==> config.mk <==
export PLATFORM = asap7
export DESIGN_NAME = exp_max_reduce_flat
export DESIGN_NICKNAME = d
export VERILOG_FILES = /design/src/rtl/exp_max_reduce_if.sv /design/src/rtl/exp_max_reduce.sv /design/src/flat_wrapper.sv
export SDC_FILE = /design/constraint.sdc
export NUM_CORES = 1
export LEC_CHECK = 0
export BUFFER_PORTS_ARGS = -buffer_cell BUFx3_ASAP7_75t_R
export CORE_MARGIN = 1
export CORE_UTILIZATION = 64
export CORNER = BC
export DETAILED_ROUTE_END_ITERATION = 10
export MAX_ROUTING_LAYER = M5
export PLACE_DENSITY = 0.86
export SYNTH_ARGS = -nofsm -noshare
export SYNTH_HDL_FRONTEND = slang
export SYNTH_SLANG_ARGS = --single-unit
==> constraint.sdc <==
# times in ps, capacitances in fF
create_clock -name CLK -period 970 [get_ports CLK]
set_input_delay 48.5 -clock CLK [delete_from_list [all_inputs] [get_ports CLK]]
set_output_delay 48.5 -clock CLK [all_outputs]
set_load 2 [all_outputs]
==> src/rtl/exp_max_reduce_if.sv <==
// Stream interface for exp_max_reduce: exponent beats in, one selection result per frame out.
// The slave modport is the reduction block; the master modport is its driver/consumer.
interface exp_max_reduce_if #(
    parameter int EXP_W = 8,
    parameter int LANES = 4,
    parameter int CNT_W = 12
);
    localparam int IDX_W = CNT_W + $clog2(LANES);

    logic                   mode_min;
    logic                   in_valid;
    logic                   in_ready;
    logic [LANES*EXP_W-1:0] in_exp;
    logic                   in_last;
    logic                   out_valid;
    logic                   out_ready;
    logic [EXP_W-1:0]       out_exp;
    logic [IDX_W-1:0]       out_idx;
    logic                   out_ovf;

    modport master (
        output mode_min, in_valid, in_exp, in_last, out_ready,
        input  in_ready, out_valid, out_exp, out_idx, out_ovf
    );

    modport slave (
        input  mode_min, in_valid, in_exp, in_last, out_ready,
        output in_ready, out_valid, out_exp, out_idx, out_ovf
    );
endinterface

==> src/rtl/exp_max_reduce.sv <==
// Streaming max/min reduction of LANES exponents per beat across a frame, tracking the
// winning element index; one registered result per frame.
//
// state | meaning
// IDLE  | waiting for first beat of a frame
// ACCUM | frame in progress, folding beat winners into the running value
// HOLD  | result presented, waiting for out_ready
module exp_max_reduce #(
    parameter int EXP_W = 8,
    parameter int LANES = 4,
    parameter int CNT_W = 12
) (
    input  logic               CLK,
    input  logic               nRST,
    exp_max_reduce_if.slave    bus
);
    localparam int LW    = $clog2(LANES);
    localparam int IDX_W = CNT_W + LW;
    localparam logic [CNT_W-1:0] CNT_MAX = '1;

    typedef enum logic [1:0] {
        IDLE  = 2'd0,
        ACCUM = 2'd1,
        HOLD  = 2'd2
    } state_t;

    state_t             state, state_d;
    logic               mode_q;
    logic [EXP_W-1:0]   run_exp;
    logic [IDX_W-1:0]   run_idx;
    logic [CNT_W-1:0]   beat_cnt;
    logic               ovf_q;
    logic               in_ready_q;
    logic               out_valid_q;

    logic               accept;
    logic               taken;
    logic               sel_min;

    // True when a should be selected over b; ties favour a (the lower index).
    function automatic logic a_wins(input logic [EXP_W-1:0] a,
                                    input logic [EXP_W-1:0] b,
                                    input logic use_min);
        logic             borrow;
        logic [EXP_W-1:0] unused_diff;
        if (use_min)
            {borrow, unused_diff} = {1'b0, b} - {1'b0, a};
        else
            {borrow, unused_diff} = {1'b0, a} - {1'b0, b};
        return ~borrow;
    endfunction

    assign accept  = bus.in_valid & in_ready_q;
    assign taken   = out_valid_q & bus.out_ready;
    // The first beat compares with the incoming mode; later beats use the latched one.
    assign sel_min = (state == IDLE) ? bus.mode_min : mode_q;

    // Heap-ordered tree: node i combines 2i (lower lanes) and 2i+1, so ties go low.
    logic [EXP_W-1:0] node_exp  [1:2*LANES-1];
    logic [LW-1:0]    node_lane [1:2*LANES-1];

    for (genvar g = 0; g < LANES; g++) begin : g_leaf
        assign node_exp[LANES+g]  = bus.in_exp[g*EXP_W +: EXP_W];
        assign node_lane[LANES+g] = LW'(g);
    end

    for (genvar g = 1; g < LANES; g++) begin : g_node
        logic left_wins;
        assign left_wins    = a_wins(node_exp[2*g], node_exp[2*g+1], sel_min);
        assign node_exp[g]  = left_wins ? node_exp[2*g]  : node_exp[2*g+1];
        assign node_lane[g] = left_wins ? node_lane[2*g] : node_lane[2*g+1];
    end

    always_ff @(posedge CLK or negedge nRST) begin
        if (!nRST) begin
            state       <= IDLE;
            in_ready_q  <= 1'b1;
            out_valid_q <= 1'b0;
        end else begin
            state       <= state_d;
            in_ready_q  <= (state_d != HOLD);
            out_valid_q <= (state_d == HOLD);
        end
    end

    always_comb begin
        state_d = state;
        case (state)
            IDLE:    if (accept) state_d = bus.in_last ? HOLD : ACCUM;
            ACCUM:   if (accept && bus.in_last) state_d = HOLD;
            HOLD:    if (taken) state_d = IDLE;
            default: state_d = IDLE;
        endcase
    end

    always_ff @(posedge CLK or negedge nRST) begin
        if (!nRST) begin
            mode_q   <= 1'b0;
            run_exp  <= '0;
            run_idx  <= '0;
            beat_cnt <= '0;
            ovf_q    <= 1'b0;
        end else if (accept && state == IDLE) begin
            mode_q   <= bus.mode_min;
            run_exp  <= node_exp[1];
            run_idx  <= {{CNT_W{1'b0}}, node_lane[1]};
            beat_cnt <= CNT_W'(1);
            ovf_q    <= 1'b0;
        end else if (accept && state == ACCUM) begin
            if (!a_wins(run_exp, node_exp[1], mode_q)) begin
                run_exp <= node_exp[1];
                run_idx <= {beat_cnt, node_lane[1]};
            end
            if (beat_cnt == CNT_MAX)
                ovf_q <= 1'b1;
            else
                beat_cnt <= beat_cnt + CNT_W'(1);
        end
    end

    assign bus.in_ready  = in_ready_q;
    assign bus.out_valid = out_valid_q;
    assign bus.out_exp   = run_exp;
    assign bus.out_idx   = run_idx;
    assign bus.out_ovf   = ovf_q;
endmodule

==> src/flat_wrapper.sv <==
// flat-port wrapper written by rule: the top's interface ports become plain ports
module exp_max_reduce_flat 
#(
    parameter int EXP_W = 8,
    parameter int LANES = 4,
    parameter int CNT_W = 12
)
  (CLK, nRST, bus_mode_min, bus_in_valid, bus_in_exp, bus_in_last, bus_out_ready, bus_in_ready, bus_out_valid, bus_out_exp, bus_out_idx, bus_out_ovf);
  exp_max_reduce_if #(.EXP_W(EXP_W), .LANES(LANES), .CNT_W(CNT_W)) bus_i ();
  input  logic CLK;
  input  logic nRST;
  input wire logic [$bits(bus_i.mode_min)-1:0] bus_mode_min;
  input wire logic [$bits(bus_i.in_valid)-1:0] bus_in_valid;
  input wire logic [$bits(bus_i.in_exp)-1:0] bus_in_exp;
  input wire logic [$bits(bus_i.in_last)-1:0] bus_in_last;
  input wire logic [$bits(bus_i.out_ready)-1:0] bus_out_ready;
  output wire logic [$bits(bus_i.in_ready)-1:0] bus_in_ready;
  output wire logic [$bits(bus_i.out_valid)-1:0] bus_out_valid;
  output wire logic [$bits(bus_i.out_exp)-1:0] bus_out_exp;
  output wire logic [$bits(bus_i.out_idx)-1:0] bus_out_idx;
  output wire logic [$bits(bus_i.out_ovf)-1:0] bus_out_ovf;
  assign bus_i.mode_min = bus_mode_min;
  assign bus_i.in_valid = bus_in_valid;
  assign bus_i.in_exp = bus_in_exp;
  assign bus_i.in_last = bus_in_last;
  assign bus_i.out_ready = bus_out_ready;
  assign bus_in_ready = bus_i.in_ready;
  assign bus_out_valid = bus_i.out_valid;
  assign bus_out_exp = bus_i.out_exp;
  assign bus_out_idx = bus_i.out_idx;
  assign bus_out_ovf = bus_i.out_ovf;
  exp_max_reduce #(.EXP_W(EXP_W), .LANES(LANES), .CNT_W(CNT_W)) u_core (.CLK(CLK), .nRST(nRST), .bus(bus_i));
endmodule
==> asap7_excerpts/config.mk <==
# Some lines of asap7/config.mk
# A value set with ?= is a default, which the design's own settings replace.
export DONT_USE_CELLS          = *x1p*_ASAP7* *xp*_ASAP7*
export DONT_USE_CELLS          += SDF* ICG*
export PLACE_DENSITY ?= 0.60
export MIN_ROUTING_LAYER       ?= M2
export MIN_CLK_ROUTING_LAYER   ?= M4
export MAX_ROUTING_LAYER       ?= M7
==> asap7_excerpts/tech.lef <==
# Some lines of asap7/lef/asap7_tech_1x_201209.lef
LAYER M2
  TYPE ROUTING ;
  DIRECTION HORIZONTAL ;
  WIDTH 0.018 ;
  PITCH 0.045 0.036 ;
END M2
LAYER M3
  TYPE ROUTING ;
  DIRECTION VERTICAL ;
  PITCH 0.036 ;
  WIDTH 0.018 ;
END M3
LAYER M4
  TYPE ROUTING ;
  DIRECTION HORIZONTAL ;
  PITCH 0.048 ;
  WIDTH 0.024 ;
END M4
LAYER M5
  TYPE ROUTING ;
  DIRECTION VERTICAL ;
  PITCH 0.048 ;
  WIDTH 0.024 ;
END M5
LAYER M6
  TYPE ROUTING ;
  DIRECTION HORIZONTAL ;
  PITCH 0.064 ;
  WIDTH 0.032 ;
END M6
LAYER M7
  TYPE ROUTING ;
  DIRECTION VERTICAL ;
  PITCH 0.064 ;
  WIDTH 0.032 ;
  TYPE ROUTING ;
  DIRECTION VERTICAL ;
END M7
# Some lines of asap7/lef/asap7sc7p5t_28_R_1x_220121a.lef
SITE asap7sc7p5t
  CLASS CORE ;
  SIZE 0.054 BY 0.270 ;
END asap7sc7p5t
==> asap7_excerpts/setRC.tcl <==
# Some lines of asap7/setRC.tcl
# Resistance in kohm and capacitance in fF, per um of wire. Final timing uses extracted values instead.
set_layer_rc -layer M2 -resistance 4.62311E-02 -capacitance 1.84542E-01
set_layer_rc -layer M3 -resistance 3.63251E-02 -capacitance 1.53955E-01
set_layer_rc -layer M4 -resistance 2.03083E-02 -capacitance 1.89434E-01
set_layer_rc -layer M5 -resistance 1.93005E-02 -capacitance 1.71593E-01
set_layer_rc -layer M6 -resistance 1.18619E-02 -capacitance 1.76146E-01
set_layer_rc -layer M7 -resistance 1.25311E-02 -capacitance 1.47030E-01
set_wire_rc -signal -resistance 3.23151E-02 -capacitance 1.73323E-01
set_wire_rc -clock -resistance 5.13971E-02 -capacitance 1.44549E-01
==> asap7_excerpts/cells.lib <==
/* Excerpt of the cell library that the flow read, with its values unchanged. It holds, for a
   selection of cell families, the type with the most instances after synthesis of the first run. It
   also covers part of the worst setup path after layout of the first run. Some of that path's arcs
   have their delay table, with only the index points near the path's slews and loads. Of an arc's
   conditions, only those that set its delay on the path are kept. Units and nominal conditions, the
   same in each file, are given once. Other cells, attributes and tables are omitted. */
/* asap7/lib/NLDM/asap7sc7p5t_AO_RVT_FF_nldm_211120.lib.gz */
library (asap7sc7p5t_AO_RVT_FF_nldm_211120) {
  delay_model : table_lookup;
  capacitive_load_unit (1,ff);
  leakage_power_unit : "1pW";
  time_unit : "1ps";
  voltage_unit : "1V";
  nom_temperature : 0;
  nom_voltage : 0.77;
  operating_conditions (PVT_0P77V_0C) {
    process : 1;
    temperature : 0;
    voltage : 0.77;
  }
  lu_table_template (delay_template_7x7_x1) {
    variable_1 : input_net_transition;
    variable_2 : total_output_net_capacitance;
  }
  cell (AO21x1_ASAP7_75t_R) {
    area : 0.08748;
    leakage_power () {
      value : 82.0151;
    }
    pin (Y) {
      direction : output;
      function : "(A1 * A2) + (B)";
      max_capacitance : 46.08;
    }
    pin (A1) {
      direction : input;
      capacitance : 0.620008;
      rise_capacitance : 0.620008;
      fall_capacitance : 0.611597;
    }
    pin (A2) {
      direction : input;
      capacitance : 0.634173;
      rise_capacitance : 0.634173;
      fall_capacitance : 0.634001;
    }
    pin (B) {
      direction : input;
      capacitance : 0.634463;
      rise_capacitance : 0.626818;
      fall_capacitance : 0.634463;
    }
  }
  cell (AOI221x1_ASAP7_75t_R) {
    area : 0.20412;
    pin (Y) {
      direction : output;
      function : "(!A1 * !B1 * !C) + (!A1 * !B2 * !C) + (!A2 * !B1 * !C) + (!A2 * !B2 * !C)";
      max_capacitance : 46.08;
      timing () {
        related_pin : "C";
        timing_sense : negative_unate;
        timing_type : combinational;
        when : "(A1 * !A2 * B1 * !B2)";
        cell_fall (delay_template_7x7_x1) {
          index_1 ("10, 20");
          index_2 ("5.76, 11.52");
          values ( \
            "27.5456, 47.57", \
            "30.5601, 50.5855" \
          );
        }
      }
    }
    pin (A1) {
      direction : input;
      capacitance : 0.975663;
      rise_capacitance : 0.958602;
      fall_capacitance : 0.975663;
    }
    pin (A2) {
      direction : input;
      capacitance : 0.929709;
      rise_capacitance : 0.919729;
      fall_capacitance : 0.929709;
    }
    pin (B1) {
      direction : input;
      capacitance : 0.978058;
      rise_capacitance : 0.962469;
      fall_capacitance : 0.978058;
    }
    pin (B2) {
      direction : input;
      capacitance : 0.937198;
      rise_capacitance : 0.927948;
      fall_capacitance : 0.937198;
    }
    pin (C) {
      direction : input;
      capacitance : 0.953341;
      rise_capacitance : 0.953341;
      fall_capacitance : 0.952166;
    }
  }
}
/* asap7/lib/NLDM/asap7sc7p5t_INVBUF_RVT_FF_nldm_220122.lib.gz */
library (asap7sc7p5t_INVBUF_RVT_FF_nldm_211120) {
  cell (INVx1_ASAP7_75t_R) {
    area : 0.04374;
    leakage_power () {
      value : 32.6162;
    }
    pin (Y) {
      direction : output;
      function : "!A";
      max_capacitance : 46.08;
    }
    pin (A) {
      direction : input;
      capacitance : 0.683716;
      rise_capacitance : 0.683678;
      fall_capacitance : 0.683716;
    }
  }
}
/* asap7/lib/NLDM/asap7sc7p5t_OA_RVT_FF_nldm_211120.lib.gz */
library (asap7sc7p5t_OA_RVT_FF_nldm_211120) {
  lu_table_template (delay_template_7x7_x1) {
    variable_1 : input_net_transition;
    variable_2 : total_output_net_capacitance;
  }
  cell (OA21x2_ASAP7_75t_R) {
    area : 0.10206;
    leakage_power () {
      value : 118.393;
    }
    pin (Y) {
      direction : output;
      function : "(A1 * B) + (A2 * B)";
      max_capacitance : 92.16;
    }
    pin (A1) {
      direction : input;
      capacitance : 0.618357;
      rise_capacitance : 0.61012;
      fall_capacitance : 0.618357;
    }
    pin (A2) {
      direction : input;
      capacitance : 0.64849;
      rise_capacitance : 0.64849;
      fall_capacitance : 0.648421;
    }
    pin (B) {
      direction : input;
      capacitance : 0.636321;
      rise_capacitance : 0.636321;
      fall_capacitance : 0.629252;
    }
  }
  cell (OAI22x1_ASAP7_75t_R) {
    area : 0.1458;
    pin (Y) {
      direction : output;
      function : "(!A1 * !A2) + (!B1 * !B2)";
      max_capacitance : 46.08;
      timing () {
        related_pin : "A2";
        timing_sense : negative_unate;
        timing_type : combinational;
        when : "(!A1 * B1 * !B2)";
        cell_rise (delay_template_7x7_x1) {
          index_1 ("5, 10, 20");
          index_2 ("11.52, 23.04");
          values ( \
            "35.47, 64.6304", \
            "36.9706, 66.1247", \
            "40.0352, 69.1907" \
          );
        }
      }
    }
    pin (A1) {
      direction : input;
      capacitance : 1.19764;
      rise_capacitance : 1.18129;
      fall_capacitance : 1.19764;
    }
    pin (A2) {
      direction : input;
      capacitance : 1.33519;
      rise_capacitance : 1.33519;
      fall_capacitance : 1.33423;
    }
    pin (B1) {
      direction : input;
      capacitance : 1.10439;
      rise_capacitance : 1.10301;
      fall_capacitance : 1.10439;
    }
    pin (B2) {
      direction : input;
      capacitance : 1.24926;
      rise_capacitance : 1.24926;
      fall_capacitance : 1.23281;
    }
  }
}
/* asap7/lib/NLDM/asap7sc7p5t_SIMPLE_RVT_FF_nldm_211120.lib.gz */
library (asap7sc7p5t_SIMPLE_RVT_FF_nldm_250407) {
  lu_table_template (delay_template_7x7) {
    variable_1 : input_net_transition;
    variable_2 : total_output_net_capacitance;
  }
  cell (AND3x1_ASAP7_75t_R) {
    area : 0.08748;
    pin (Y) {
      direction : output;
      function : "(A * B * C)";
      max_capacitance : 46.08;
      timing () {
        related_pin : "B";
        timing_sense : positive_unate;
        timing_type : combinational;
        cell_rise (delay_template_7x7) {
          index_1 ("80, 160");
          index_2 ("2.88, 5.76");
          values ( \
            "33.5729, 41.7565", \
            "39.4779, 47.7063" \
          );
        }
      }
    }
    pin (A) {
      direction : input;
      capacitance : 0.653322;
      rise_capacitance : 0.652422;
      fall_capacitance : 0.653322;
    }
    pin (B) {
      direction : input;
      capacitance : 0.612447;
      rise_capacitance : 0.612447;
      fall_capacitance : 0.601276;
    }
    pin (C) {
      direction : input;
      capacitance : 0.645417;
      rise_capacitance : 0.645417;
      fall_capacitance : 0.633478;
    }
  }
  cell (MAJx2_ASAP7_75t_R) {
    area : 0.13122;
    pin (Y) {
      direction : output;
      function : "(A * B) + (A * C) + (B * C)";
      max_capacitance : 92.16;
      timing () {
        related_pin : "C";
        timing_sense : positive_unate;
        timing_type : combinational;
        when : "(!A * B)";
        cell_fall (delay_template_7x7) {
          index_1 ("20, 40");
          index_2 ("1.44, 2.88, 5.76");
          values ( \
            "23.2751, 25.8125, 30.0167", \
            "27.2151, 29.8201, 34.1" \
          );
        }
      }
    }
    pin (A) {
      direction : input;
      capacitance : 0.660089;
      rise_capacitance : 0.660089;
      fall_capacitance : 0.659783;
    }
    pin (B) {
      direction : input;
      capacitance : 1.2507;
      rise_capacitance : 1.23965;
      fall_capacitance : 1.2507;
    }
    pin (C) {
      direction : input;
      capacitance : 1.07706;
      rise_capacitance : 1.07451;
      fall_capacitance : 1.07706;
    }
  }
  cell (NAND2x2_ASAP7_75t_R) {
    area : 0.1458;
    pin (Y) {
      direction : output;
      function : "(!A) + (!B)";
      max_capacitance : 92.16;
      timing () {
        related_pin : "B";
        timing_sense : negative_unate;
        timing_type : combinational;
        cell_rise (delay_template_7x7) {
          index_1 ("5, 10, 20");
          index_2 ("1.44, 2.88");
          values ( \
            "6.34255, 8.44249", \
            "7.92297, 10.0419", \
            "10.1703, 12.9648" \
          );
        }
      }
    }
    pin (A) {
      direction : input;
      capacitance : 2.09909;
      rise_capacitance : 2.09909;
      fall_capacitance : 2.03619;
    }
    pin (B) {
      direction : input;
      capacitance : 2.22176;
      rise_capacitance : 2.21795;
      fall_capacitance : 2.22176;
    }
  }
  cell (OR3x2_ASAP7_75t_R) {
    area : 0.10206;
    pin (Y) {
      direction : output;
      function : "(A) + (B) + (C)";
      max_capacitance : 92.16;
      timing () {
        related_pin : "A";
        timing_sense : positive_unate;
        timing_type : combinational;
        cell_fall (delay_template_7x7) {
          index_1 ("20, 40, 80");
          index_2 ("2.88, 5.76");
          values ( \
            "29.7121, 34.4338", \
            "35.246, 39.9826", \
            "43.2826, 48.1743" \
          );
        }
      }
    }
    pin (A) {
      direction : input;
      capacitance : 0.654571;
      rise_capacitance : 0.654571;
      fall_capacitance : 0.653536;
    }
    pin (B) {
      direction : input;
      capacitance : 0.613134;
      rise_capacitance : 0.601292;
      fall_capacitance : 0.613134;
    }
    pin (C) {
      direction : input;
      capacitance : 0.643408;
      rise_capacitance : 0.630368;
      fall_capacitance : 0.643408;
    }
  }
}
/* asap7/lib/NLDM/asap7sc7p5t_SEQ_RVT_FF_nldm_220123.lib */
library (asap7sc7p5t_SEQ_RVT_FF_nldm_220123) {
  cell (DFFASRHQNx1_ASAP7_75t_R) {
    area : 0.37908;
    leakage_power () {
      value : 190.671;
    }
    pin (QN) {
      direction : output;
      function : "IQN";
      max_capacitance : 46.08;
    }
    pin (CLK) {
      direction : input;
      capacitance : 0.503152;
      rise_capacitance : 0.503152;
      fall_capacitance : 0.502958;
    }
    pin (D) {
      direction : input;
      capacitance : 0.623429;
      rise_capacitance : 0.623429;
      fall_capacitance : 0.620511;
    }
    pin (RESETN) {
      direction : input;
      capacitance : 0.802909;
      rise_capacitance : 0.802909;
      fall_capacitance : 0.800303;
    }
    pin (SETN) {
      direction : input;
      capacitance : 1.16446;
      rise_capacitance : 1.16211;
      fall_capacitance : 1.16446;
    }
    ff (IQN,IQNN) {
      clear : "!SETN";
      clocked_on : "CLK";
      next_state : "!D";
      preset : "!RESETN";
    }
  }
}
Yosys cells after proc, flatten, opt, wreduce, memory -nomap -nowiden
Index checks and enable logic that the tools add are counted.
{ "totals": {"reg_bits": 40, "latchBits": 0, "mem_bits_rw": 0, "rom_bits": 0, "input_bits": 38, "word_cells": 65, "n_memories": 0} }
{ "classes": {"add_sub_neg": 9, "n_mul": 0, "div": 0, "magnitude_cmp": 0, "eq_ne": 6, "shift": 0, "muxes": 30, "bitwise": 2, "n_reduce_logical": 10} }
{ "ops": {"columns": ["op", "count"], "rows": [
  ["$sub A8 B8 Y9", 8],
  ["$mux W8", 6],
  ["$mux W14", 3],
  ["$mux W12", 3],
  ["$add A12 B1 Y12 const B", 1],
  ["$eq A12 B12 Y1 const B", 1],
  ["$mux W1", 12],
  ["$mux W2", 5],
  ["$pmux W2 S3", 1],
  ["$reduce_and A2 Y1", 3],
  ["$reduce_bool A2 Y1", 3],
  ["$eq A2 B2 Y1 const B", 2],
  ["$logic_and A1 B1 Y1", 3],
  ["$and A1 B1 Y1", 2],
  ["$eq A2 B1 Y1 const B", 1],
  ["$logic_not A2 Y1", 1],
  ["$ne A2 B1 Y1 const B", 1],
  ["$ne A2 B2 Y1 const B", 1]
]} }

Depth between registers and ports, before layout
Gate-level depths: netlist of the first run.
{ "logic_depth": {"word_depth": 14, "mapped_depth": 21, "ltp_nobuf": 17} }

Least setup slack after synthesis of the first run
Ideal clock, no wire load.
{ "synth_path": {"path_type": "input-to-reg", "start": "input bus_in_exp[3]", "end": "register u_core.run_exp[3] (netlist: u_core.bus.out_exp[3])", "setup_time_ps": 14.7, "arrival_ps": 463.8, "t_required_ps": 955.3, "slack_ps": 491.6, "cell_stages": 19, "path_cell_list": "BUFx3 > XOR2x2 > NOR3x1 > AO21x1 > AO221x1 > AO21x1 > OA211x2 > OR4x1 > OR3x2 > OA21x2 > BUFx6f > OR4x1 > AND2x2 > AO32x1 > AO221x1 > OAI22x1 > BUFx6f > OA211x2 > AO21x2"} }
{ "synth_via": {"elab_chain_cells": 12} }
{ "synth_rtl": {"columns": ["item", "line_no", "text"], "rows": [
  ["start: declaration", "flat_wrapper.sv:14", "input wire logic [$bits(bus_i.in_exp)-1:0] bus_in_exp;"],
  ["$sub A8 B8 Y9, on equally long branches", "exp_max_reduce.sv:49, exp_max_reduce.sv:47", null],
  ["$mux W1", "exp_max_reduce.sv:46", "if (use_min)"],
  ["$mux W8 *", "exp_max_reduce.sv:70", "assign node_exp[g] = left_wins ? node_exp[2*g] : node_exp[2*g+1];"],
  ["$sub A8 B8 Y9, on equally long branches", "exp_max_reduce.sv:49, exp_max_reduce.sv:47", null],
  ["$mux W1", "exp_max_reduce.sv:46", null],
  ["$mux W8 *", "exp_max_reduce.sv:70", null],
  ["$sub A8 B8 Y9, on equally long branches", "exp_max_reduce.sv:49, exp_max_reduce.sv:47", null],
  ["$mux W1", "exp_max_reduce.sv:46", null],
  ["$mux W1", "exp_max_reduce.sv:109", "end else if (accept && state == ACCUM) begin"],
  ["$mux W1", "exp_max_reduce.sv:103", "end else if (accept && state == IDLE) begin"],
  ["$reduce_bool A2 Y1 (no source line)", null, null],
  ["$reduce_and A2 Y1 (no source line)", null, null],
  ["end signal: assignment", "exp_max_reduce.sv:105", "run_exp <= node_exp[1];"],
  ["end signal: assignment", "exp_max_reduce.sv:111", "run_exp <= node_exp[1];"],
  ["end: declaration", "exp_max_reduce.sv:29", "logic [EXP_W-1:0] run_exp;"]
]} }
Every way passes the cells marked *; elsewhere a longest branch is shown, timed or not. The select of a mux whose other input is x is not followed.
A chain may end at the register's enable or synchronous reset.

Final worst setup path of the first run
{ "layout_path": {"start": "register u_core.state[0]", "end": "register u_core.run_exp[6] (netlist: u_core.bus.out_exp[6])"} }
{ "layout_via": {"elab_chain_cells": 13} }
{ "layout_rtl": {"columns": ["item", "line_no", "text"], "rows": [
  ["start: declaration", "exp_max_reduce.sv:27", "state_t state, state_d;"],
  ["start signal: assignment", "exp_max_reduce.sv:80", "state <= state_d;"],
  ["$logic_not A2 Y1", "exp_max_reduce.sv:56, exp_max_reduce.sv:103", null],
  ["$mux W1", "exp_max_reduce.sv:56", "assign sel_min = (state == IDLE) ? bus.mode_min : mode_q;"],
  ["$mux W1", "exp_max_reduce.sv:46", null],
  ["$mux W8", "exp_max_reduce.sv:70", null],
  ["$sub A8 B8 Y9, on equally long branches", "exp_max_reduce.sv:49, exp_max_reduce.sv:47", null],
  ["$mux W1", "exp_max_reduce.sv:46", null],
  ["$mux W8", "exp_max_reduce.sv:70", null],
  ["$sub A8 B8 Y9, on equally long branches", "exp_max_reduce.sv:49, exp_max_reduce.sv:47", null],
  ["$mux W1", "exp_max_reduce.sv:46", null],
  ["$mux W1", "exp_max_reduce.sv:109", null],
  ["$mux W1", "exp_max_reduce.sv:103", null],
  ["$reduce_bool A2 Y1 (no source line)", null, null],
  ["$reduce_and A2 Y1 (no source line)", null, null]
]} }
Parallel ways exist; a longest one is shown, timed or not. The select of a mux whose other input is x is not followed.

Use of the excerpt's cells after synthesis of the first run
{ "synth_cells_by_type": {"columns": ["cell", "count", "total_area_um2"], "rows": [
  ["INVx1", 64, 2.799],
  ["AO21x1", 51, 4.461],
  ["DFFASRHQNx1", 39, 14.784],
  ["OA21x2", 34, 3.470],
  ["MAJx2", 26, 3.412],
  ["AND3x1", 16, 1.400],
  ["AOI221x1", 4, 0.816],
  ["OR3x2", 3, 0.306],
  ["NAND2x2", 1, 0.146],
  ["OAI22x1", 1, 0.146],
  ["types not in the excerpt (33)", 238, 26.288],
  ["total", 477, 58.028]
]} }

Cell delays on the worst setup path of the routed design of the first run
With extracted wires. A load is pins plus wire; the timer also models wire resistance, so a delay can differ from the table's value at that load.
{ "layout_path_start": {"path_type": "reg-to-reg", "launch_clock_arrival_ps": 39.6} }
{ "layout_path_arcs": {"columns": ["cell", "pins", "edges", "input_wire_delay_ps", "input_transition_ps", "fanout", "load_cap_fF", "cell_delay_ps", "out_arrival_ps"], "rows": [
  ["DFFASRHQNx1", "CLK -> QN", "rise -> fall", 0.0, 25.5, 8, 7.90, 67.1, 106.8],
  ["AND2x4", "B -> Y", "fall -> fall", 0.6, 53.2, 4, 5.10, 26.7, 134.0],
  ["NAND2x2", "B -> Y", "fall -> rise", 0.3, 11.6, 2, 2.54, 9.9, 144.2],
  ["OAI21x1", "B -> Y", "rise -> fall", 0.3, 12.9, 3, 4.80, 16.6, 161.2],
  ["NAND2x1", "A -> Y", "fall -> rise", 1.2, 28.6, 2, 1.70, 17.6, 180.0],
  ["AOI221x1", "C -> Y", "rise -> fall", 0.1, 19.6, 11, 8.51, 39.4, 219.5],
  ["OR3x1", "C -> Y", "fall -> fall", 1.3, 89.0, 3, 2.46, 35.4, 256.2],
  ["OA211x2", "B -> Y", "fall -> fall", 0.4, 19.1, 3, 3.31, 33.4, 290.0],
  ["OR4x1", "B -> Y", "fall -> fall", 0.4, 16.2, 3, 2.64, 32.7, 323.0],
  ["OR3x2", "A -> Y", "fall -> fall", 0.3, 20.1, 4, 4.30, 32.0, 355.2],
  ["OAI21x1", "A1 -> Y", "fall -> rise", 0.2, 18.2, 17, 14.40, 45.8, 401.2],
  ["AND3x1", "B -> Y", "rise -> rise", 1.1, 91.3, 4, 4.29, 38.3, 440.6],
  ["NOR3x1", "B -> Y", "rise -> fall", 0.2, 31.6, 1, 1.32, 16.5, 457.3],
  ["MAJx2", "C -> Y", "fall -> fall", 0.2, 21.2, 1, 0.56, 22.0, 479.4],
  ["AO221x1", "A2 -> Y", "fall -> fall", 0.0, 7.6, 1, 1.50, 24.3, 503.8],
  ["OAI22x1", "A2 -> Y", "fall -> rise", 0.2, 12.7, 23, 20.02, 54.9, 558.8],
  ["NOR2x2", "B -> Y", "rise -> fall", 10.3, 135.0, 22, 23.43, 63.7, 632.8],
  ["AO21x2", "A2 -> Y", "fall -> fall", 8.1, 95.4, 1, 0.76, 33.0, 674.0]
]} }
{ "layout_capture": {"arrival_ps": 674.1, "t_required_ps": 1006.5, "slack_ps": 332.5} }

==> implementation parameters, run 1 <==
Parameter                              Value

Floorplan
  Area of the placeable core    86.8 sq um
  Initial Util    between 60% and 70%
  Placement row count    34
  Die Footprint    ~130 sq um
  Top Ports    63
  Floorplan die width    roughly 12 um
  Die Y    11.5 um

Yosys
  Share of synthesized area occupied by flip-flops and latches    roughly a quarter
  Most area-hungry cell type in the Yosys netlist    DFFASRHQNx1_ASAP7_75t_R
  Count of distinct cell types in the synthesized netlist    43
  Yosys synthesis warning count    1
  Async S/R FF share, synth    100%
  Synthesized area per cell    around 0.12 sq um
  Main flop type after synthesis    DFFASRHQNx1_ASAP7_75t_R
  Cell area after synthesis    58.0 sq um
  Fraction of synthesized cell area taken by the top area cell type    between 20% and 30%
  Most frequent cell after synthesis    INVx1_ASAP7_75t_R
  Post-Syn Instances    ~480
  Leading post-synthesis cells by instance count    INVx1_ASAP7_75t_R (64), AO21x1_ASAP7_75t_R (51), DFFASRHQNx1_ASAP7_75t_R (39)
  Area contributors post-synth    DFFASRHQNx1_ASAP7_75t_R (25%), AO21x1_ASAP7_75t_R (7.7%), OA21x2_ASAP7_75t_R (6.0%), MAJx2_ASAP7_75t_R (5.9%), INVx1_ASAP7_75t_R (4.8%)
  Number of storage elements in the synthesis netlist    39

STA
  Normalized max-slew margin    between 50% and 60%
  Final-layout worst hold slack    ~15 ps
  Post-route clock period utilization    between 60 and 70%
  Max-slew violation count    0
  Final critical-path required period    approximately 640 ps
  Tightest Pin Transition    ~140 ps
  Peak Freq    1570 MHz
  Setup-violating endpoint count in the final report    0
  Sum Neg Setup Slack    0 ps
  Maximum clock skew at final layout    approximately 3.8 ps
  Final Hold Vio Count    0
  Unrepaired setup endpoints after global routing    false

CTS
  Number of buffers on the longest clock path    2
  H-Tree Level Count    2
  Clock buffers created by TritonCTS    5
  Post-CTS setup repair buffer count    0
  Source-to-sink clock delay at the later pin of the worst-skew pair    about 40 ps
  CTS tree    done
  Number of buffers inserted by hold repair at cts    0
  Total number of clock tree sinks    39
  Root buffer cell    BUFx2_ASAP7_75t_R
  Post-CTS clock slew at the launch and capture registers of the worst setup and hold paths    ~27 ps
  Post-cts resize count    0

Power and ir drop
  Leakage    between 30 and 40 nW
  Maximum VDD drop    ~2900 uV
  Power density over cell area    8590 mW/mm^2
  Total power of the final layout    around 560 uW

Placement
  Global placer's final weighted congestion    0.723
  Input/output buffers    62
  HPWL after detailed placement    between 1000 and 1500 um

Setup path
  Peak fanout along the critical path    23
  Class of the most critical setup path    flip-flop to flip-flop
  Crit path capture type    flip-flop
  CP Data Arrival Time    674 ps
  CP startpoint kind    flip-flop
  Required time of the critical path    between 1000 and 1500 ps

Layout
  Number of filler instances in the final layout    488
  Core occupancy in the finished layout    around 75%
  Number of nets in the layout    600
  Count of antenna diodes in the layout    0
  Proportion of layout cells with a drive suffix above 1    a little over a third
  Area Overhead vs Synth    12.7%

Routing
  Total length of routed wires    about 1300 um
  Iter 0 DRT Violations    around 190
  Routed Antenna Nets    0
  Via count of the routed design    between 4,000 and 5,000
  Total iterations of the first detailed-routing run    4
  WL/cell    2.03 um
  Post-DR vias/cell    7.87
  Number of remaining DRC errors    0

Global routing
  Maximum number of pins on one net before global-route repair    40
  Wire length of the first global-routing pass    2080 um
  Number of global-route vias before repair    ~4,400
  Total routing resource utilization after global routing    ~15%
  Global route overflow    0

Run
  Max cap viols    0

Outcome
  Result of the run    finished clean

Hold path
  Tightest Hold Check Type    input port to asynchronous set/reset pin
==> cell families after synthesis <==
group | after synthesis | synth area share, %
buf+inv | 88 | 9.20
xor+xnor | 9 | 2.56
other cells | 1 | 0.0754
fa+ha+maj | 26 | 5.88
compound gates | 183 | 35.8
simple gates | 131 | 21.0
flops | 39 | 25.5
==> cells in the final DEF, fill, tap and decap left out, types with 4 or more instances in the layout <==
| cell type | instances |
|---|---|
| AND2x2_ASAP7_75t_R | 20 |
| AND3x1_ASAP7_75t_R | 16 |
| AO21x1_ASAP7_75t_R | 51 |
| AO21x2_ASAP7_75t_R | 10 |
| AO221x1_ASAP7_75t_R | 14 |
| AOI21x1_ASAP7_75t_R | 20 |
| AOI221x1_ASAP7_75t_R | 4 |
| BUFx2_ASAP7_75t_R | 7 |
| BUFx3_ASAP7_75t_R | 62 |
| DFFASRHQNx1_ASAP7_75t_R | 39 |
| INVx1_ASAP7_75t_R | 64 |
| MAJx2_ASAP7_75t_R | 26 |
| NAND2x1_ASAP7_75t_R | 31 |
| NOR2x1_ASAP7_75t_R | 7 |
| OA211x2_ASAP7_75t_R | 16 |
| OA21x2_ASAP7_75t_R | 34 |
| OAI21x1_ASAP7_75t_R | 18 |
| OR2x2_ASAP7_75t_R | 7 |
| OR3x1_ASAP7_75t_R | 28 |
| OR4x1_ASAP7_75t_R | 9 |
| TIEHIx1_ASAP7_75t_R | 39 |
==> path summary, 6_finish.rpt <==
kind | depth (start not counted) | slack [ps] | endpoint | from
min | 1 | 15 | u_core.bus.out_idx[12]$_DFFE_PN0P_ | nRST
max reg2reg | 17 | 332 | u_core.bus.out_exp[6]$_DFFE_PN0P_ | u_core.state[0]$_DFF_PN0_
min reg2reg | 1 | 40 | u_core.bus.out_idx[8]$_DFFE_PN0P_ | u_core.bus.out_idx[8]$_DFFE_PN0P_
min in group CLK | 3 | 27 | u_core.bus.in_ready$_DFF_PN1_ | bus_in_last
max in group asynchronous | 1 | 907 | u_core.bus.in_ready$_DFF_PN1_ | nRST
max | 17 | 332 | u_core.bus.out_exp[6]$_DFFE_PN0P_ | u_core.state[0]$_DFF_PN0_
==> worst max-delay path, stage by stage (launching register included) <==
cell and delay (ps):
DFFASRHQNx1_ASAP7_75t_R 67, AND2x4_ASAP7_75t_R 27, NAND2x2_ASAP7_75t_R 10, OAI21x1_ASAP7_75t_R 17, NAND2x1_ASAP7_75t_R 18, AOI221x1_ASAP7_75t_R 39, OR3x1_ASAP7_75t_R 35, OA211x2_ASAP7_75t_R 33
OR4x1_ASAP7_75t_R 33, OR3x2_ASAP7_75t_R 32, OAI21x1_ASAP7_75t_R 46, AND3x1_ASAP7_75t_R 38, NOR3x1_ASAP7_75t_R 16, MAJx2_ASAP7_75t_R 22, AO221x1_ASAP7_75t_R 24, OAI22x1_ASAP7_75t_R 55
NOR2x2_ASAP7_75t_R 64, AO21x2_ASAP7_75t_R 33
==> layer usage <==
layer / track usage (%) / vias to the layer above / wire length, um
M4: 2.39 / 59 / 172
M7: - / - / 0
M2: 29.1 / 2648 / 452
M6: - / 0 / 0
M5: 2.81 / 0 / 39
M3: 22.9 / 436 / 615
M1: - / 1826 / -
==> state kept, by name, summed over array words and instances, names as in the netlist <==
name                  count
u_core.state              1
u_core.bus.in_ready       1
u_core.bus.out_idx       14
u_core.mode_q             1
u_core.bus.out_exp        8
u_core.bus.out_valid      1
u_core.beat_cnt          12
u_core.bus.out_ovf        1
==> metrics by stage <==
step	instances	cell area, sq um	worst slack (ps)
2_1_floorplan	515	59.7	492
3_3_place_gp	623	64.7	363
3_5_place_dp	623	64.7	354
4_1_cts	631	65.4	353
5_1_grt	631	65.4	315
6_report	631	65.4	332
==> cell type report <==
| cell class | instances | area (sq um) | share of cell area, % |
|---|---|---|---|
| clock buffers | 8 | 0.744 | 1.14 |
| inverters | 66 | 2.92 | 4.46 |
| multi-input cells | 349 | 37.9 | 57.9 |
| flip-flops and latches | 39 | 14.8 | 22.6 |
| well taps | 68 | 1.98 | 3.03 |
| tie cells | 39 | 1.71 | 2.61 |
| repair buffers | 62 | 5.42 | 8.29 |
==> power breakdown <==
part	internal (mW)	total, mW	switching, mW
clock network	0.0165	0.0361	0.0196
registers	0.0957	0.126	0.0306
logic	0.194	0.400	0.206
total	0.306	0.562	0.256
Power figures use the tool's default switching activity.
==> inputs of run 2 (changes only) <==
--- a/config.mk
+++ b/config.mk
@@ -7,11 +7,11 @@
 export LEC_CHECK = 0
 export BUFFER_PORTS_ARGS = -buffer_cell BUFx3_ASAP7_75t_R
 export CORE_MARGIN = 1
-export CORE_UTILIZATION = 64
+export CORE_UTILIZATION = 59
 export CORNER = BC
 export DETAILED_ROUTE_END_ITERATION = 10
 export MAX_ROUTING_LAYER = M5
-export PLACE_DENSITY = 0.86
+export PLACE_DENSITY = 0.8
 export SYNTH_ARGS = -nofsm -noshare
 export SYNTH_HDL_FRONTEND = slang
 export SYNTH_SLANG_ARGS = --single-unit
==> constraint.sdc (replaced) <==
# times in ps, capacitances in fF
create_clock -name CLK -period 640 [get_ports CLK]
set_input_delay 32 -clock CLK [delete_from_list [all_inputs] [get_ports CLK]]
set_output_delay 32 -clock CLK [all_outputs]
set_load 2 [all_outputs]
==> implementation parameters, run 2 (synthesis gave the netlist of run 1 again) <==
Parameter                              Value

Setup path
  CP Data Arrival Time    582 ps (-92 ps)
  Peak fanout along the critical path    22 (-4.3%)
  Critical register-to-register path endpoint    u_core.bus.out_idx[5]$_DFFE_PN0P_
  Worst path max stage delay    65 ps (-2 ps)
  Crit. path cell count    17 (unchanged)
  Crit path capture type    flip-flop
  Class of the most critical setup path    flip-flop to flip-flop
  FF-to-FF Start    u_core.state[0]$_DFF_PN0_
  Kind of cell with the highest combined delay on the critical path    simple AND/OR/NAND/NOR gates
  Slowest library cell on the worst path    DFFASRHQNx1_ASAP7_75t_R
  R2r setup slk    84 ps (-248 ps)
  Number of cells on the worst reg-to-reg path    17 (unchanged)
  Cell occurring most often along the worst timing path    OAI21x1_ASAP7_75t_R
  CP startpoint kind    flip-flop
  Required time of the critical path    667 ps (-340 ps)
  Number of buffers and inverters on the critical path    0 (unchanged)
  Cells along the critical path    AND2x4 > NAND2x2 > OAI21x1 > NAND2x1 > AOI221x1 > OR3x1 > OA211x2 > OR4x1 > OR3x2 > OAI21x1 > AO22x1 > AND4x1 > AND5x1 > OA21x2 > OAI22x1 > NOR2x2 > AO21x2

Routing
  Iter 0 DRT Violations    132 (-31%)
  WL/cell    1.98 um (-2.3%)
  Total iterations of the first detailed-routing run    4 (unchanged)
  Number of remaining DRC errors    0 (unchanged)
  Total length of routed M3 wires    588 um (-4.4%)
  Post-DR vias/cell    7.52 (-4.5%)
  Routed Antenna Nets    0 (unchanged)
  Wire length the detailed router placed on M2    473 um (+4.6%)
  Total length of routed wires    1260 um (-1.4%)
  Via count of the routed design    4,792 (-3.6%)
  M4 wire length    165 um (-4.1%)

Layout
  Count of antenna diodes in the layout    0 (unchanged)
  Commonest cells after routing, fill and taps aside    INVx1_ASAP7_75t_R (64), BUFx3_ASAP7_75t_R (63), AO21x1_ASAP7_75t_R (51)
  Area Overhead vs Synth    13.4%
  Flip-flop count of the largest register after layout    14 (unchanged)
  Number of filler instances in the final layout    539 (+10%)
  Most common library cell in the layout ignoring fill and taps    INVx1_ASAP7_75t_R
  Number of nets in the layout    602 (+0.33%)
  Proportion of layout cells with a drive suffix above 1    36.5% (+0.23 points)

CTS
  Source-to-sink clock delay at the later pin of the worst-skew pair    39 ps (about the same)
  H-Tree Level Count    2 (unchanged)
  CTS tree    done
  Clock buffers created by TritonCTS    5 (unchanged)
  Post-cts resize count    0 (unchanged)
  Number of buffers on the longest clock path    2 (unchanged)
  Post-CTS clock slew at the launch and capture registers of the worst setup and hold paths    28 ps (about the same)
  Total number of clock tree sinks    39 (unchanged)
  Root buffer cell    BUFx2_ASAP7_75t_R

Power and ir drop
  Power density over cell area    13,000 mW/mm^2 (+52%)
  Switching power share of the total    45.4% (-0.20 points)
  Internal Dissipation    469 uW (+53%)
  Maximum VDD drop    3710 uV (+28%)
  Flop pwr share    22.4% (about the same)
  Part of the total power dissipated in the clock network    6.9% (+0.5 points)
  P_sw    389 uW (+52%)
  Combinational fraction of design power    70.7% (-0.4 points)
  Leakage    37.0 nW (+0.64%)

Floorplan
  Area of the placeable core    96.1 sq um (+11%)
  Die Footprint    142 sq um (+7.0%)
  Initial Util    60.4% (-6.5 points)
  Placement row count    36 (+5.9%)
  Top Ports    63 (unchanged)
  Floorplan die width    11.9 um (+3.4%)
  Die Y    11.9 um (+3.4%)

Placement
  HPWL after detailed placement    1020 um (+1.3%)
  Input/output buffers    62 (unchanged)
  Global placer's final weighted congestion    0.760 (+5.1%)
  Post-placement worst setup slack    96.4 ps (-258 ps)

Global routing
  Total routing resource utilization after global routing    14.5% (-0.79 points)
  Maximum number of pins on one net before global-route repair    40 (unchanged)
  Number of global-route vias before repair    4,388 (+0.87%)
  Wire length of the first global-routing pass    2050 um (-1.5%)
  Global route overflow    0 (unchanged)

STA
  Tightest Pin Transition    138 ps (-0.304 ps)
  Final setup slack of the worst path    84.4 ps (-248 ps)
  Setup-violating endpoint count in the final report    0 (unchanged)
  Maximum clock skew at final layout    3.68 ps (-0.0714 ps)
  Final critical-path required period    556 ps (-81.9 ps)
  Final Hold Vio Count    0 (unchanged)
  Normalized max-slew margin    57.0% (+0.095 points)
  Post-route clock period utilization    86.8% (+21 points)
  Unrepaired setup endpoints after global routing    false
  Peak Freq    1800 MHz (+15%)
  Sum Neg Setup Slack    0 ps (unchanged)
  Max-slew violation count    0 (unchanged)

Outcome
  Result of the run    finished clean

Run
  Max cap viols    0 (unchanged)

Hold path
  Tightest Hold Check Type    input port to asynchronous set/reset pin
## run 2: cell types whose count changed in the layout (fill, tap and decap cells not counted)
cell,before,now
BUFx2_ASAP7_75t_R,7,6
BUFx3_ASAP7_75t_R,62,63
BUFx8_ASAP7_75t_R,0,1
INVx3_ASAP7_75t_R,0,1
## run 2: repair_timing
item | CTS | global route
setup endpoints to repair | 0 | 0
setup buffers | 0 | 0
hold buffers | 0 | 1
endpoints found under the hold margin | 0 | 11
## run 2: layout make-up
class / count / area (sq um) / area share (%)
clock buffer: 7 / 0.773 / 1.17
clock inverter: 1 / 0.0729 / 0.111
sequential: 39 / 14.8 / 22.5
timing repair buffer: 64 / 5.58 / 8.49
tie: 39 / 1.71 / 2.59
inverter: 66 / 2.92 / 4.43
multi-input combinational: 349 / 37.9 / 57.5
tap: 72 / 2.10 / 3.19
## run 2: worst max path at each step
stage	endpoint	from	slack, ps
finish	u_core.bus.out_idx[5]$_DFFE_PN0P_	u_core.state[0]$_DFF_PN0_	84
global route	u_core.bus.out_exp[6]$_DFFE_PN0P_	u_core.state[0]$_DFF_PN0_	69
global placement	u_core.bus.out_idx[0]$_DFFE_PN0P_	u_core.state[0]$_DFF_PN0_	106
detailed placement	u_core.bus.out_idx[0]$_DFFE_PN0P_	u_core.state[0]$_DFF_PN0_	96
CTS	u_core.bus.out_exp[6]$_DFFE_PN0P_	u_core.state[0]$_DFF_PN0_	91
floorplan	u_core.bus.out_exp[3]$_DFFE_PN0P_	u_core.bus.out_valid$_DFF_PN0_	163
## run 2: power by group through the flow
stage | Clock [mW] | Sequential [mW] | Combinational (mW)
6_report | 0.0596 | 0.192 | 0.606
5_1_grt | 0.0624 | 0.195 | 0.631
4_1_cts | 0.0595 | 0.192 | 0.603
3_5_place_dp | 0 | 0.195 | 0.601
3_3_place_gp | 0 | 0.194 | 0.596
2_1_floorplan | 0 | 0.183 | 0.546
## run 2: metal layers
| metal | vias to the layer above | track usage, % | share of wire, % |
|---|---|---|---|
| M1 | 1830 | - | - |
| M2 | 2544 | 28.3 | 37 |
| M3 | 375 | 21.6 | 47 |
| M4 | 43 | 2.31 | 13 |
| M5 | 0 | 2.07 | 2.7 |
| M6 | 0 | - | 0 |
| M7 | - | - | 0 |
## run 2: worst reg2reg max path: stages, from the launching register on
cell and delay [ps]:
DFFASRHQNx1_ASAP7_75t_R 65, AND2x4_ASAP7_75t_R 26, NAND2x2_ASAP7_75t_R 10, OAI21x1_ASAP7_75t_R 16
NAND2x1_ASAP7_75t_R 18, AOI221x1_ASAP7_75t_R 39, OR3x1_ASAP7_75t_R 36, OA211x2_ASAP7_75t_R 33
OR4x1_ASAP7_75t_R 32, OR3x2_ASAP7_75t_R 31, OAI21x1_ASAP7_75t_R 46, AO22x1_ASAP7_75t_R 33
AND4x1_ASAP7_75t_R 27, AND5x1_ASAP7_75t_R 31, OA21x2_ASAP7_75t_R 18, OAI22x1_ASAP7_75t_R 13
NOR2x2_ASAP7_75t_R 37, AO21x2_ASAP7_75t_R 35
## run 2: metrics by stage
step	utilization (%)	cell area, sq um	power, mW	cells	hold WS (ps)
2_1_floorplan	-	59.7	0.730	515	6.21
3_3_place_gp	67.5	64.9	0.790	628	39.5
3_5_place_dp	67.5	64.9	0.796	628	39.6
4_1_cts	68.4	65.7	0.855	636	0.370
5_1_grt	68.5	65.8	0.889	637	9.23
6_report	68.5	65.8	0.858	637	8.39
==> inputs of run 3 (changes only) <==
--- a/config.mk
+++ b/config.mk
@@ -5,13 +5,14 @@
 export SDC_FILE = /design/constraint.sdc
 export NUM_CORES = 1
 export LEC_CHECK = 0
+export ABC_AREA = 1
 export BUFFER_PORTS_ARGS = -buffer_cell BUFx3_ASAP7_75t_R
 export CORE_MARGIN = 1
-export CORE_UTILIZATION = 59
+export CORE_UTILIZATION = 61
 export CORNER = BC
 export DETAILED_ROUTE_END_ITERATION = 10
 export MAX_ROUTING_LAYER = M5
-export PLACE_DENSITY = 0.8
+export PLACE_DENSITY = 0.81
 export SYNTH_ARGS = -nofsm -noshare
 export SYNTH_HDL_FRONTEND = slang
 export SYNTH_SLANG_ARGS = --single-unit
==> implementation parameters, run 3 <==
Parameter                              Value

Yosys
  Most area-hungry cell type in the Yosys netlist    DFFASRHQNx1_ASAP7_75t_R
  Leading post-synthesis cells by instance count    NAND2x1_ASAP7_75t_R (136), INVx1_ASAP7_75t_R (108), NOR2x1_ASAP7_75t_R (105)
  Number of storage elements in the synthesis netlist    39 (unchanged)
  Yosys synthesis warning count    1 (unchanged)
  Synthesized area per cell    0.112 sq um (-7.9%)
  Count of distinct cell types in the synthesized netlist    28 (-35%)
  Post-Syn Instances    660 (+38%)
  Area contributors post-synth    DFFASRHQNx1_ASAP7_75t_R (20%), NAND2x1_ASAP7_75t_R (16%), NOR2x1_ASAP7_75t_R (12%), OAI21x1_ASAP7_75t_R (12%), NAND3x1_ASAP7_75t_R (8.7%)
  Share of synthesized area occupied by flip-flops and latches    20.0% (-5.5 points)
  Most frequent cell after synthesis    NAND2x1_ASAP7_75t_R
  Fraction of synthesized cell area taken by the top area cell type    20.0% (-5.5 points)
  Async S/R FF share, synth    100% (unchanged)
  Main flop type after synthesis    DFFASRHQNx1_ASAP7_75t_R
  Cell area after synthesis    74.0 sq um (+27%)

STA
  Final setup slack of the worst path    87.3 ps (+2.94 ps)
  Sum Neg Setup Slack    0 ps (unchanged)
  Normalized max-slew margin    62.3% (+5.4 points)
  Final Hold Vio Count    3 (+3)
  Peak Freq    1810 MHz (+0.53%)
  Unrepaired setup endpoints after global routing    false
  Setup-violating endpoint count in the final report    0 (unchanged)
  Tightest Pin Transition    121 ps (-17.2 ps)
  Maximum clock skew at final layout    2.70 ps (-0.980 ps)
  Max-slew violation count    0 (unchanged)
  Final critical-path required period    553 ps (-2.94 ps)
  Post-route clock period utilization    86.4% (-0.46 points)
  Final-layout worst hold slack    -0.643 ps (-9.04 ps)

Floorplan
  Placement row count    40 (+11%)
  Top Ports    63 (unchanged)
  Die Footprint    169 sq um (+19%)
  Floorplan die width    13.0 um (+9.2%)
  Initial Util    62.5% (+2.1 points)
  Area of the placeable core    118 sq um (+23%)
  Die Y    13.0 um (+9.2%)

Setup path
  Worst path max stage delay    58 ps (-7 ps)
  Peak fanout along the critical path    17 (-23%)
  Class of the most critical setup path    flip-flop to flip-flop
  Number of buffers and inverters on the critical path    3 (+3)
  Cell occurring most often along the worst timing path    NAND2x1_ASAP7_75t_R
  Number of cells on the worst reg-to-reg path    26 (+9)
  CP Data Arrival Time    582 ps (about the same)
  FF-to-FF Start    u_core.state[0]$_DFF_PN0_
  Required time of the critical path    669 ps (+3 ps)
  Crit path capture type    flip-flop
  Crit. path cell count    26 (+9)
  Launching instance or port of the critical path    u_core.state[0]$_DFF_PN0_
  Slowest library cell on the worst path    DFFASRHQNx1_ASAP7_75t_R
  CP startpoint kind    flip-flop
  Kind of cell with the highest combined delay on the critical path    simple AND/OR/NAND/NOR gates

CTS
  H-Tree Level Count    2 (unchanged)
  Post-CTS setup repair buffer count    0 (unchanged)
  Total number of clock tree sinks    39 (unchanged)
  Number of buffers on the longest clock path    2 (unchanged)
  Post-cts resize count    0 (unchanged)
  CTS tree    done
  Source-to-sink clock delay at the later pin of the worst-skew pair    42 ps (+3 ps)
  Number of buffers inserted by hold repair at cts    0 (unchanged)
  Post-CTS clock slew at the launch and capture registers of the worst setup and hold paths    17 ps (-10 ps)
  Clock buffers created by TritonCTS    5 (unchanged)
  Root buffer cell    BUFx4_ASAP7_75t_R

Routing
  M4 wire length    111 um (-33%)
  Total length of routed M3 wires    692 um (+18%)
  Wire length the detailed router placed on M2    516 um (+9.1%)
  Routed Antenna Nets    0 (unchanged)
  Iter 0 DRT Violations    48 (-64%)
  Number of remaining DRC errors    0 (unchanged)
  Total iterations of the first detailed-routing run    3 (-1)
  WL/cell    1.62 um (-18%)
  Post-DR vias/cell    6.42 (-15%)
  Total length of routed wires    1350 um (+6.7%)
  Via count of the routed design    5,347 (+12%)

Layout
  Number of nets in the layout    790 (+31%)
  Commonest cells after routing, fill and taps aside    NAND2x1_ASAP7_75t_R (136), INVx1_ASAP7_75t_R (108), NOR2x1_ASAP7_75t_R (105)
  Proportion of layout cells with a drive suffix above 1    17.4% (-19 points)
  Flip-flop count of the largest register after layout    14 (unchanged)
  Number of filler instances in the final layout    714 (+32%)
  Count of antenna diodes in the layout    0 (unchanged)
  Area Overhead vs Synth    11.4%
  Most common library cell in the layout ignoring fill and taps    NAND2x1_ASAP7_75t_R

Global routing
  Wire length of the first global-routing pass    2280 um (+11%)
  Number of global-route vias before repair    5,157 (+18%)
  Total routing resource utilization after global routing    13.2% (-1.3 points)
  Maximum number of pins on one net before global-route repair    40 (unchanged)
  Global route overflow    0 (unchanged)

Placement
  Global placer's final weighted congestion    0.635 (-16%)
  Post-placement worst setup slack    93.8 ps (-2.61 ps)
  HPWL after detailed placement    1160 um (+13%)
  Input/output buffers    62 (unchanged)

Power and ir drop
  Leakage    45.7 nW (+23%)
  Power density over cell area    16,300 mW/mm^2 (+25%)
  Maximum VDD drop    11,200 uV (+200%)

Run
  Max cap viols    0 (unchanged)

Hold path
  Tightest Hold Check Type    input port to asynchronous set/reset pin

Outcome
  Violated checks    hold timing
  Result of the run    complete, but fails checks
-- run 3: cell count changes after synthesis, moves of 26 or more --
cell	change
OA21x2_ASAP7_75t_R	-34
OR3x1_ASAP7_75t_R	-28
OAI21x1_ASAP7_75t_R	+57
AOI21x1_ASAP7_75t_R	+28
AO21x1_ASAP7_75t_R	-35
INVx1_ASAP7_75t_R	+44
NOR2x1_ASAP7_75t_R	+98
NAND3x1_ASAP7_75t_R	+38
NAND2x1_ASAP7_75t_R	+105
MAJx2_ASAP7_75t_R	-26
-- run 3: final cells by class --
cell class	count	area (sq um)	share of cell area, %
Clock buffer	8	0.889	1.08
Multi-Input combinational cell	484	51.5	62.6
Sequential cell	39	14.8	17.9
Tie cell	39	1.71	2.07
Inverter	116	5.21	6.32
Tap cell	80	2.33	2.83
Timing Repair Buffer	67	5.92	7.19
-- run 3: where the power goes --
group / switching (mW) / internal [mW]
registers: 0.0257 / 0.108
clock network: 0.0301 / 0.0332
logic: 0.795 / 0.352
total: 0.851 / 0.493
-- run 3: cell families (layout without fill, tap and decap cells) --
family / Yosys count / count (layout) / share of synthesized area, %
AO/OA/AOI/OAI: 146 / 146 / 22.5
XOR/XNOR: 14 / 14 / 3.08
other: 1 / 39 / 0.0591
flip-flops: 39 / 39 / 20.0
AND/OR/NAND/NOR: 324 / 324 / 44.1
buffers and inverters: 136 / 191 / 10.3
-- run 3: layer usage --
metal  share of wire [%]  global-route usage, %  vias to the layer above
M7                     0                      -                        -
M6                     0                      -                        0
M5                   1.8                   1.41                        0
M4                   8.2                   1.84                       33
M3                    51                   21.6                      249
M2                    38                   24.2                     2877
M1                     -                      -                     2188
-- run 3: worst reg2reg max path: cells and delay by family, from the launching register on --
| family | cells | stage delay [ps] |
|---|---|---|
| AOI/OAI and AO/OA | 5 | 111 |
| buffers and inverters | 3 | 78 |
| DFF | 1 | 58 |
| and+or+nand+nor | 18 | 293 |
-- run 3: path summary, 6_finish.rpt --
check	to	slack, ps
max reg2reg	u_core.bus.out_idx[1]$_DFFE_PN0P_	87
min reg2reg	u_core.bus.out_idx[0]$_DFFE_PN0P_	46
max	u_core.bus.out_idx[1]$_DFFE_PN0P_	87
min in group CLK	u_core.mode_q$_DFFE_PN0P_	5
max in group asynchronous	u_core.bus.in_ready$_DFF_PN1_	592
min	u_core.bus.out_idx[5]$_DFFE_PN0P_	-0.6
-- run 3: through the flow --
stage / cell area [sq um] / utilization [%] / instances / power (mW)
final: 82.4 / 69.6 / 833 / 1.34
after global routing: 82.4 / 69.6 / 833 / 1.40
after CTS: 82.4 / 69.6 / 833 / 1.35
after detailed placement: 81.5 / 68.8 / 825 / 1.28
after global placement: 81.5 / 68.8 / 825 / 1.26
after floorplan: 75.6 / - / 698 / 1.21
